`config.mk`:
```
export PLATFORM = asap7
export DESIGN_NAME = mct_sequencer
export DESIGN_NICKNAME = d
export VERILOG_FILES = /design/src/rtl/agc_seq_pkg.sv /design/src/rtl/mct_decoder.sv /design/src/rtl/mct_sequencer.sv
export SDC_FILE = /design/constraint.sdc
export NUM_CORES = 1
export LEC_CHECK = 0
export BUFFER_PORTS_ARGS = -buffer_cell BUFx2_ASAP7_75t_R
export CAP_MARGIN = 20
export CORE_AREA = 1 1 6.9 7.1
export CORNER = BC
export DETAILED_ROUTE_END_ITERATION = 8
export DIE_AREA = 0 0 7.9 8.1
export GPL_TIMING_DRIVEN = 0
export PLACE_DENSITY = 0.82
export SYNTH_ARGS = -nofsm -noshare
export SYNTH_HDL_FRONTEND = slang
export SYNTH_HIERARCHICAL = 1
export SYNTH_MINIMUM_KEEP_SIZE = 0
export SYNTH_SLANG_ARGS = --single-unit
```
`constraint.sdc`:
```
# times in ps, capacitances in fF
create_clock -name clk -period 330 [get_ports clk]
set_input_delay 16.5 -clock clk [delete_from_list [all_inputs] [get_ports clk]]
set_output_delay 16.5 -clock clk [all_outputs]
set_load 1 [all_outputs]
```
`src/rtl/agc_seq_pkg.sv`:
```
// Shared constants, opcode/QC encodings and state type for the instruction-path sequencer.
package agc_seq_pkg;

  localparam int unsigned NUM_TP   = 12;
  localparam int unsigned MAX_MCT  = 6;
  localparam int unsigned MCT_W    = $clog2(MAX_MCT + 1);
  localparam int unsigned OP_W     = 3;
  localparam int unsigned QC_W     = 2;
  localparam int unsigned ADDR_W   = 12;

  localparam int unsigned TP4_IDX  = 3;
  localparam int unsigned TP6_IDX  = 5;
  localparam int unsigned TP12_IDX = NUM_TP - 1;

  localparam logic [ADDR_W-1:0] EXTEND_ADDR = 12'o0006;

  localparam logic [OP_W-1:0] OP_TC        = 3'd0;
  localparam logic [OP_W-1:0] OP_CCS_TCF   = 3'd1;
  localparam logic [OP_W-1:0] OP_DAS       = 3'd2;
  localparam logic [OP_W-1:0] OP_CA        = 3'd3;
  localparam logic [OP_W-1:0] OP_CS        = 3'd4;
  localparam logic [OP_W-1:0] OP_INDEX_GRP = 3'd5;
  localparam logic [OP_W-1:0] OP_AD        = 3'd6;
  localparam logic [OP_W-1:0] OP_MASK      = 3'd7;

  localparam logic [QC_W-1:0] QC0 = 2'd0;
  localparam logic [QC_W-1:0] QC1 = 2'd1;

  typedef enum logic {
    ST_IDLE = 1'b0,
    ST_RUN  = 1'b1
  } seq_state_e;

endpackage

```
`src/rtl/mct_decoder.sv`:
```
// Combinational MCT-count decoder: how many memory cycles an instruction takes,
// and whether it is the EXTEND prefix.
module mct_decoder
  import agc_seq_pkg::*;
(
  input  logic [OP_W-1:0]   opcode,
  input  logic [QC_W-1:0]   qc,
  input  logic [ADDR_W-1:0] addr12,
  input  logic              extend,
  output logic [MCT_W-1:0]  mct_total,
  output logic              is_extend
);

  always_comb begin
    mct_total = MCT_W'(2);
    is_extend = 1'b0;
    if (extend) begin
      // Extracode set; an extended op0 is an I/O channel op, never a second EXTEND.
      case (opcode)
        OP_CCS_TCF:   if (qc == QC0) mct_total = MCT_W'(6);
        OP_MASK:      mct_total = MCT_W'(3);
        OP_TC,
        OP_DAS,
        OP_CA,
        OP_CS,
        OP_INDEX_GRP,
        OP_AD:        mct_total = MCT_W'(2);
      endcase
    end else begin
      case (opcode)
        OP_TC: begin
          mct_total = MCT_W'(1);
          is_extend = (addr12 == EXTEND_ADDR);
        end
        OP_CCS_TCF:   mct_total = (qc == QC0) ? MCT_W'(2) : MCT_W'(1);
        OP_DAS:       mct_total = (qc == QC0) ? MCT_W'(3) : MCT_W'(2);
        OP_INDEX_GRP: mct_total = (qc == QC1) ? MCT_W'(3) : MCT_W'(2);
        OP_CA,
        OP_CS,
        OP_AD,
        OP_MASK:      mct_total = MCT_W'(2);
      endcase
    end
  end

endmodule

```
`src/rtl/mct_sequencer.sv`:
```
// Master timing sequencer: TP1..TP12 one-hot ring, per-instruction MCT counter,
// fetch strobe and EXTEND tracking.
module mct_sequencer
  import agc_seq_pkg::*;
(
  input  logic              clk,
  input  logic              rst_n,
  input  logic              run,
  input  logic              hold,
  input  logic [OP_W-1:0]   opcode,
  input  logic [QC_W-1:0]   qc,
  input  logic [ADDR_W-1:0] addr12,
  output logic [NUM_TP-1:0] tp,
  output logic              tp4,
  output logic [MCT_W-1:0]  mct_index,
  output logic              extend,
  output logic              instr_done,
  output logic              z_inc,
  output logic              busy
);

  seq_state_e        r_state;
  logic [NUM_TP-1:0] r_tp;
  logic [MCT_W-1:0]  r_mct_index;
  logic [MCT_W-1:0]  r_mct_total;
  logic              r_extend;
  logic              r_is_ext;

  logic [MCT_W-1:0]  w_dec_total;
  logic              w_dec_is_ext;
  logic              w_running;
  logic              w_first_mct;
  logic              w_last_mct;
  logic              w_capture;
  logic              w_end_instr;

  mct_decoder u_decoder (
    .opcode    (opcode),
    .qc        (qc),
    .addr12    (addr12),
    .extend    (r_extend),
    .mct_total (w_dec_total),
    .is_extend (w_dec_is_ext)
  );

  assign w_running   = (r_state == ST_RUN);
  assign w_first_mct = (r_mct_index == '0);
  assign w_last_mct  = (r_mct_index == (r_mct_total - MCT_W'(1)));
  assign w_capture   = w_running && r_tp[TP6_IDX] && w_first_mct && !hold;
  assign w_end_instr = w_running && r_tp[TP12_IDX] && w_last_mct && !hold;

  always_ff @(posedge clk or negedge rst_n) begin
    if (!rst_n) begin
      r_state     <= ST_IDLE;
      r_tp        <= '0;
      r_mct_index <= '0;
      r_mct_total <= MCT_W'(1);
      r_extend    <= 1'b0;
      r_is_ext    <= 1'b0;
    end else begin
      case (r_state)
        ST_IDLE: begin
          r_tp <= '0;
          if (run) begin
            r_state     <= ST_RUN;
            r_tp        <= NUM_TP'(1);
            r_mct_index <= '0;
          end
        end
        ST_RUN: begin
          if (!hold) begin
            r_tp <= {r_tp[NUM_TP-2:0], r_tp[NUM_TP-1]};
            if (w_capture) begin
              r_mct_total <= w_dec_total;
              r_is_ext    <= w_dec_is_ext;
            end
            if (r_tp[TP12_IDX]) begin
              if (w_last_mct) begin
                r_mct_index <= '0;
                r_mct_total <= MCT_W'(1);
                r_is_ext    <= 1'b0;
                if (r_extend)      r_extend <= 1'b0;
                else if (r_is_ext) r_extend <= 1'b1;
                // Without run the ring parks; extend survives into the next start.
                if (!run) begin
                  r_state <= ST_IDLE;
                  r_tp    <= '0;
                end
              end else begin
                r_mct_index <= r_mct_index + MCT_W'(1);
              end
            end
          end
        end
        default: r_state <= ST_IDLE;
      endcase
    end
  end

  assign tp         = r_tp;
  assign mct_index  = r_mct_index;
  assign extend     = r_extend;
  assign busy       = w_running;
  assign tp4        = r_tp[TP4_IDX] && w_first_mct && !hold;
  assign instr_done = w_end_instr;
  assign z_inc      = w_end_instr;

endmodule

```
## Word-level counts from Yosys, hierarchy flattened

Cells that the tools add are included.
W data, S select, Z words.

| cells by class | value |
|---|---|
| equality and inequality tests | 13 |
| reduce and logical (&&, ||, !) cells | 17 |
| bitwise logic cells | 2 |
| add/sub/neg operators | 2 |
| muxes and demuxes | 33 |

Operators with widths:

| operator | number |
|---|---|
| $mux W12 | 4 |
| $mux W3 | 9 |
| $pmux W12 S2 | 1 |
| $pmux W3 S5 | 1 |
| $mux W1 | 14 |
| $eq A12 B3 Y1 const B | 1 |
| $eq A3 B3 Y1 const B | 4 |
| $pmux W3 S3 | 1 |
| $logic_and A1 B1 Y1 | 8 |
| $eq A3 B2 Y1 const B | 2 |
| $logic_not A3 Y1 | 2 |
| $pmux W3 S2 | 1 |
| $reduce_or A6 Y1 | 1 |
| $ne A2 B2 Y1 const B | 2 |
| $reduce_and A4 Y1 | 1 |
| $reduce_or A4 Y1 | 1 |
| $add A3 B1 Y3 const B | 1 |
| $eq A3 B1 Y1 const B | 1 |
| $eq A3 B3 Y1 | 1 |
| $reduce_and A3 Y1 | 1 |
| $sub A3 B1 Y3 const B | 1 |
| $eq A2 B1 Y1 const B | 1 |
| $logic_not A2 Y1 | 1 |
| $mux W2 | 1 |
| 5 further kinds | 6 |

| word-level totals | value |
|---|---|
| input bits | 21 |
| flip-flop bits (word level) | 21 |

## Longest topological paths before layout

Gate-level depths: netlist of run 1.

| logic depth | value |
|---|---|
| depth in word-level cells | 7 |
| mapped depth | 7 |
| gate-level depth less buffers | 6 |

## By module

The synthesis of run 1 kept the hierarchy.

Modules (own cells, without submodules):

| module | times used | seq. area each (sq um) | area an instance (sq um) | cells each |
|---|---|---|---|---|
| mct_sequencer | 1 | 7.961 | 16.125 | 107 |
| mct_decoder | 1 | 0.000 | 2.041 | 20 |

## Worst setup path before layout of run 1

OpenSTA, ideal clock, no wires.

| path | value |
|---|---|
| path kind | reg2reg |
| from | reg r_mct_index[2], in the netlist mct_index[2] |
| to | reg r_tp[10], in the netlist tp[10] |
| data required time | 314.1 ps |
| data arrival time | 182.7 ps |
| clock period less this slack | 198.6 ps |
| stages on the path, launching flop included | 8 |
| path slack | 131.4 ps |
| path through | DFFASRHQNx1 -> XOR2x1 -> AND5x1 -> OR3x1 -> BUFx6f -> AO21x2 -> BUFx12f -> OAI22x1 |

| between the ends | value |
|---|---|
| longest elaborated chain between the ends | 5 |

Ends and longest elaborated chain:

| item | line | text |
|---|---|---|
| start: declaration | mct_sequencer.sv:24 | `logic [MCT_W-1:0] r_mct_index;` |
| start signal: assignment | mct_sequencer.sv:90 | `r_mct_index <= r_mct_index + MCT_W'(1);` |
| $eq A3 B3 Y1 | mct_sequencer.sv:48 | `assign w_last_mct = (r_mct_index == (r_mct_total - MCT_W'(1)));` |
| $mux W12 | mct_sequencer.sv:78 | `if (w_last_mct) begin` |
| $mux W12 | mct_sequencer.sv:77 | `if (r_tp[TP12_IDX]) begin` |
| $mux W12 | mct_sequencer.sv:71 | `if (!hold) begin` |
| $pmux W12 S2 | mct_sequencer.sv:61 | `case (r_state)` |
| end signal: assignment | mct_sequencer.sv:72 | `r_tp <= {r_tp[NUM_TP-2:0], r_tp[NUM_TP-1]};` |
| end: declaration | mct_sequencer.sv:23 | `logic [NUM_TP-1:0] r_tp;` |

Every way passes these cells. The select of a mux whose other input is x is not followed.
A chain may end at the register's enable or synchronous reset.

## Worst setup path in the final report of run 1

| path | value |
|---|---|
| from | reg r_mct_index[2], in the netlist mct_index[2] |
| to | out z_inc |

| between the ends | value |
|---|---|
| longest elaborated chain between the ends | 3 |

Ends and longest elaborated chain:

| item | line | text |
|---|---|---|
| $eq A3 B3 Y1 | mct_sequencer.sv:48 |  |
| $logic_and A1 B1 Y1 (2 in a row) | mct_sequencer.sv:50 | `assign w_end_instr = w_running && r_tp[TP12_IDX] && w_last_mct && !hold;` |
| end: declaration | mct_sequencer.sv:18 | `output logic z_inc,` |

Every way passes these cells.

==> flow_metrics.tcl, run 1 <==
set metrics [dict create \
    synth_top_area_cell "DFFASRHQNx1" \
    die_x_um 7.90 \
    vias_per_cell 5.89 \
    fill_cells 172 \
    max_slew_margin_pct 74.2 \
    cp.required_ps 314 \
    critPathBufInv 4 \
    htreeDepth 1 \
    synthesis.instances 127 \
    path_max_fanout 8 \
    finalPower_uw 446 \
    grt_use_total_pct 7.16 \
    grt_pass1_vias 1419 \
    start_kind "flip-flop" \
    yosysWarnings 33 \
    vias 1408 \
    rsz0062_at_grt "false" \
    criticalPathCategory "flip-flop to output port" \
    io-pin-count 41 \
    hp-class "input pin to flip-flop" \
    synth_seq_cells 21 \
    r2r_slack_ps 116 \
    avgSynthCellArea_um2 0.143 \
    clockPowerShare_pct 14.1 \
    first_iter_violations 28 \
    finalHoldViolCount 0 \
    dieHeight_um 8.10 \
    multiInputGateArea_um2 8.33 \
    fmax_mhz 3870 \
    ff_latch_area_um2 7.96 \
    ant_nets 0 \
    tightest_slew_ps 82.4 \
    m2_length_um 107 \
    pwr_density_cell_nw_per_um2 18600 \
    pwr-share-seq_pct 40.9 \
    cts_resized 0 \
    gr-total-overflow 0 \
    drc 0 \
    pwr-share-comb_pct 45.0 \
    insertion_delay_ps 35 \
    drive_gt1_share_pct 36.4 \
    synth-async-reset-ratio_pct 100 \
    wl_m3_um 180 \
    clk_path_buf_depth 2 \
    clkSlewWorstSetupHoldPaths_ps 27 \
    fin_crit_ps 258 \
    routed_wl_um 351 \
    place.detailed.hpwl_um 283 \
    root_buffer "BUFx2" \
    netSwitchingFraction_pct 37.6 \
    fin_crit_sh_pct 78.3 \
    crit_path_end_kind "output port" \
    core.rowCount 22 \
    switchingPower_uw 167 \
    ys.flop_type "DFFASRHQNx1" \
    p_leak_uw 0.0111 \
    setup_viol 0 \
    crit_path_max_incr_delay_ps 64 \
    grt_max_degree 16 \
    synthDistinctLibCells 34 \
    p_int_uw 278 \
    tns_ps 0 \
    skew_ps 2.53 \
    cts_buffers 3 \
    fin_util_pct 69.2 \
    hold_ws_ps 1.48 \
    path_cells "XOR2x1 -> AND5x1 -> OR3x1 -> BUFx6f -> NAND2x2 -> INVx1 -> BUFx2 -> BUFx2" \
    post-place-ws_ps 115 \
    io_buffers 39 \
    crit_path_frequent_cell "BUFx2" \
    ys_top_cells_by_area "DFFASRHQNx1 (44%), OAI22x1 (8.0%), INVx1 (6.0%)" \
    slowest_stage "DFFASRHQNx1" \
    syn-cell-area_um2 18.2 \
    vdd.ir_drop.worst_v 0.00932 \
    syn_to_final_growth_pct 32.0 \
    antenna_cells 0 \
    place_congestion 0.506 \
    grt_pass1_wl_um 599 \
    wire_per_inst_um 1.47 \
    synth_top_cell_area_share_pct 43.8 \
    arrival_ps 242 \
    core_area_um2 34.6 \
    tritoncts "done" \
    outcome "complete, no violations" \
    cap_viol_max_count 0 \
    critical_path.top_delay_family "flip-flops" \
    nets 217 \
    dr.pass1.iters 2 \
    dr_wl_m4_um 51 \
    initial_core_util_pct 52.4 \
    maxSlewViolCount 0 \
    dieArea_um2 64.0 \
    ys_seq_area_share_pct 43.8 \
    clkSinkCount 21 \
    layout_setup_ws_ps 71.7 \
]
## path summary, 6_finish.rpt
path	start	endpoint	cells after the start
worst max-delay path	mct_index[2]$_DFFE_PN0P_	z_inc	8
worst min-delay path	hold	tp[11]$_DFFE_PN0P_	2
worst max register to register	mct_index[2]$_DFFE_PN0P_	tp[8]$_DFFE_PN0P_	7
worst min register to register	tp[0]$_DFFE_PN0P_	tp[1]$_DFFE_PN0P_	1
max in group asynchronous	rst_n	tp[7]$_DFFE_PN0P_	5
min in group asynchronous	rst_n	tp[0]$_DFFE_PN0P_	4
## Yosys cell counts, types with 2 or more instances
library cell  count
NAND2x1           7
INVx2             2
DFFASRHQNx1      21
AND4x1            2
OR3x1             7
NOR2x1            7
XNOR2x2           2
INVx1            25
AND3x1            2
BUFx2             3
OAI22x1          10
AND4x2            2
OR2x2             2
NOR3x1            2
OA211x2           5
AND5x1            3
AO21x1            7
OR5x1             2
## per-layer routing
layer	part of all wire, %	track usage (%)
M2	30	14.0
M3	51	15.2
M4	15	3.57
M5	3.7	2.18
M6	0	0
M7	0	0
## worst reg2reg max path, stage delays in order, from the launching register on
cell and delay [ps]:
DFFASRHQNx1 64, XOR2x1 27, AND5x1 21, OR3x1 22
BUFx6f 16, AO21x2 23, BUFx12f 17, OAI22x1 11
## state kept, by name (all words and copies together) (netlist names)
name         cells
extend           1
r_is_ext         1
tp              12
r_mct_total      3
mct_index        3
busy             1
## cell type report
class                   count  share of cell area (%)
well taps                  44                    5.35
tie cells                  21                    3.83
clock buffers               4                    1.88
flip-flops and latches     21                    33.2
inverters                  27                    5.05
repair buffers             44                    13.4
multi-input cells          73                    34.7
plain buffers               5                    2.61
## placed cells by master (no fill, tap or decap), types with 2 or more instances in the layout
| master | synthesis | final |
|---|---|---|
| NOR2x1 | 7 | 7 |
| OA211x2 | 5 | 5 |
| OR5x1 | 2 | 2 |
| TIEHIx1 | 1 | 21 |
| OR3x1 | 7 | 7 |
| XNOR2x2 | 2 | 2 |
| DFFASRHQNx1 | 21 | 21 |
| AND4x2 | 2 | 2 |
| OAI22x1 | 10 | 10 |
| INVx2 | 2 | 2 |
| OR2x2 | 2 | 2 |
| INVx1 | 25 | 25 |
| AND3x1 | 2 | 2 |
| AND4x1 | 2 | 2 |
| AO21x1 | 7 | 7 |
| NAND2x1 | 7 | 7 |
| BUFx2 | 3 | 50 |
| NOR3x1 | 2 | 2 |
| AND5x1 | 3 | 3 |
## cells by family (layout without fill, tap and decap cells)
| group | count (synthesis) | after routing | share of synthesized area, % |
|---|---|---|---|
| other cells | 1 | 21 | 0.241 |
| compound gates | 30 | 30 | 20.9 |
| flops | 21 | 21 | 43.8 |
| buf+inv | 32 | 80 | 10.1 |
| xor+xnor | 4 | 4 | 3.69 |
| simple gates | 39 | 39 | 21.3 |
## power by group through the flow
stage                     registers [uW]  logic [uW]  clock network [uW]
after floorplan                      179         152                   0
after global placement               184         196                   0
after detailed placement             185         199                   0
after CTS                            182         201                63.3
after global routing                 185         209                65.8
final                                182         201                62.7
## metrics by stage
stage | std cells | cell area [um^2]
3_3_place_gp | 230 | 23.2
4_1_cts | 239 | 24.0
6_report | 239 | 24.0
3_5_place_dp | 230 | 23.2
2_1_floorplan | 147 | 19.0
5_1_grt | 239 | 24.0
## what timing repair did
item | in CTS | in global routing
hold endpoints to repair | 22 | 0
setup buffers | 0 | 0
hold buffers | 5 | 0
Power figures use the tool's default switching activity.
==> inputs of run 2 (changes only) <==
ABC_AREA = 1   (was not set)
CORE_AREA = 1 1 7.3 7.5   (was 1 1 6.9 7.1)
DIE_AREA = 0 0 8.3 8.5   (was 0 0 7.9 8.1)
PLACE_DENSITY = 0.78   (was 0.82)
clock period = 245 ps   (was 330 ps; I/O delays follow)
==> flow_metrics.tcl, run 2 <==
set metrics [dict create \
    largest_reg_flops 12 \
    pwr-share-comb_pct 51.6 \
    switchingPower_uw 266 \
    synth_top_cell_area_share_pct 39.8 \
    root_buffer "BUFx2" \
    synth-adder-area-share_pct 0 \
    synthDistinctLibCells 26 \
    crit_path_max_incr_delay_ps 61 \
    fin_crit_ps 234 \
    insertion_delay_ps 35 \
    wire_per_inst_um 1.40 \
    finalHoldViolCount 0 \
    fmax_mhz 4270 \
    initial_core_util_pct 51.4 \
    r2r_cells 6 \
    cts_buffers 3 \
    slowest_stage "DFFASRHQNx1" \
    arrival_ps 222 \
    antenna_cells 0 \
    rsz0062_at_grt "false" \
    fin_crit_sh_pct 95.5 \
    avgSynthCellArea_um2 0.134 \
    synth-compound-area-share_pct 13.2 \
    pwr_density_cell_nw_per_um2 25100 \
    maxSlewViolCount 0 \
    max_slew_margin_pct 75.1 \
    criticalPathCategory "flip-flop to output port" \
    hold_buffers 6 \
    synth-async-reset-ratio_pct 100 \
    mostFrequentLayoutCells "BUFx2 (51), NAND2x1 (24), NOR2x1 (23), INVx1 (22)" \
    path_cells "XNOR2x2 -> NOR2x1 -> NOR2x2 -> NAND2x2 -> NOR2x2 -> BUFx2 -> BUFx2" \
    routed_wl_um 368 \
    htreeDepth 1 \
    grt_pass1_wl_um 588 \
    clkSinkCount 21 \
    stdcell_count 263 \
    multiInputGateArea_um2 10.5 \
    ff_latch_area_um2 7.96 \
    start_kind "flip-flop" \
    netSwitchingFraction_pct 41.0 \
    tightest_slew_ps 79.7 \
    r2r-start "mct_index[1]$_DFFE_PN0P_" \
    path_max_fanout 9 \
    dr.pass1.iters 2 \
    clockPowerShare_pct 13.0 \
    tritoncts "done" \
    startpoint "mct_index[1]$_DFFE_PN0P_" \
    p_leak_uw 0.0131 \
    cap_viol_max_count 0 \
    synth_comb_area_leader "simple AND/OR/NAND/NOR gates" \
    clk_path_buf_depth 2 \
    vias 1433 \
    tns_ps 0 \
    core_area_um2 38.9 \
    vdd.ir_drop.worst_v 0.00723 \
    synthesis.instances 149 \
    clkSlewWorstSetupHoldPaths_ps 26 \
    gr-total-overflow 0 \
    hp-class "input pin to flip-flop" \
    place.detailed.hpwl_um 302 \
    syn-cell-area_um2 20.0 \
    synth_xor_area_share_pct 5.69 \
    core.rowCount 23 \
    pwr-share-seq_pct 35.4 \
    dp.cells 253 \
    synth_simple_gate_area_share_pct 33.4 \
    ant_nets 0 \
    synth_top_area_cell "DFFASRHQNx1" \
    grt_use_total_pct 6.71 \
    cts_resized 0 \
    skew_ps 2.75 \
    die_x_um 8.30 \
    fill_cells 220 \
    cp-endpoint "z_inc" \
    setup_viol 0 \
    grt_pass1_vias 1422 \
    p_int_uw 383 \
    io-pin-count 41 \
    final_common_cell "BUFx2" \
    vias_per_cell 5.45 \
    synth_most_common_cell "NAND2x1" \
    outcome "complete, no violations" \
    drc 0 \
    grt_max_degree 21 \
    yosysWarnings 33 \
    first_iter_violations 13 \
    synth_commonest_cells "NAND2x1 (24), NOR2x1 (23), INVx1 (22)" \
    synth_seq_cells 21 \
    place_congestion 0.472 \
    cts_post_setup_buffers_inserted 0 \
    io_buffers 38 \
    dieArea_um2 70.6 \
    ys_top_cells_by_area "DFFASRHQNx1 (40%), NAND2x1 (10%), NOR2x1 (10%)" \
    drive_gt1_share_pct 34.6 \
    r2r_slack_ps 48 \
    dieHeight_um 8.50 \
    cp.required_ps 233 \
    ys.flop_type "DFFASRHQNx1" \
    syn_to_final_growth_pct 29.4 \
    crit_path_end_kind "output port" \
    nets 239 \
    reg2reg_to "tp[9]$_DFFE_PN0P_" \
    ys_seq_area_share_pct 39.8 \
]
[run 2: cell types whose count changed after synthesis, sizes merged, moves of 3 or more]
cell / change
OR3: -6
XOR2: +5
OAI22: -9
OAI21: +16
AO21: -7
NAND3: +4
NOR2: +18
AND2: +4
INV: -3
OA211: -5
NAND2: +18
[run 2: how the worst min path moves through the flow]
stage / start / endpoint / slack, ps / cells after the start
after CTS: run / busy$_DFF_PN0_ / 5 / 4
final: run / busy$_DFF_PN0_ / 5 / 4
after global placement: rst_n / tp[4]$_DFFE_PN0P_ / 23 / 1
after detailed placement: rst_n / tp[5]$_DFFE_PN0P_ / 23 / 1
after floorplan: rst_n / r_mct_total[0]$_DFFE_PN1P_ / -14 / 0
after global routing: run / busy$_DFF_PN0_ / 5 / 4
[run 2: power groups by stage]
stage	Clock [uW]	Sequential, uW	Combinational [uW]
floorplan	0	227	267
detailed placement	0	234	334
global route	89.6	233	350
CTS	85.2	230	338
finish	84.1	229	335
global placement	0	232	328
[run 2: metrics by stage]
| stage | power (uW) | cell area [um^2] | hold slack (ps) | worst slack [ps] | util, % |
|---|---|---|---|---|---|
| CTS | 653 | 25.9 | 4.54 | 10.6 | 66.5 |
| floorplan | 494 | 20.9 | -13.5 | 66.4 | - |
| detailed placement | 568 | 25.0 | 23.1 | 52.5 | 64.2 |
| global placement | 561 | 25.0 | 22.6 | 54.5 | 64.2 |
| finish | 648 | 25.9 | 5.16 | 11.1 | 66.5 |
| global route | 673 | 25.9 | 4.60 | 2.14 | 66.5 |
[run 2: per-layer routing]
metal	GRT usage, %	wire, um
M7	0	0
M2	12.5	120
M3	14.1	184
M6	0	0
M5	3.59	36
M4	2.86	27
[run 2: area by class of cell]
type                    count  area share (%)
plain buffers               5            1.69
clock buffers               4            1.75
inverters                  24            4.28
multi-input cells          98            40.4
flip-flops and latches     21            30.8
well taps                  46            5.18
tie cells                  21            3.55
repair buffers             44            12.4
[run 2: worst max-delay path, delay by kind of cell (launching register included)]
family        cells  cell delay [ps]
simple gates      4               58
buf+inv           2               33
flops             1               61
xor+xnor          1               30
[run 2: cells by family after synthesis]
| group | after synthesis |
|---|---|
| DFF | 21 |
| and+or+nand+nor | 68 |
| other | 1 |
| buffers and inverters | 29 |
| AOI/OAI and AO/OA | 23 |
| xor gates and xnor gates | 7 |
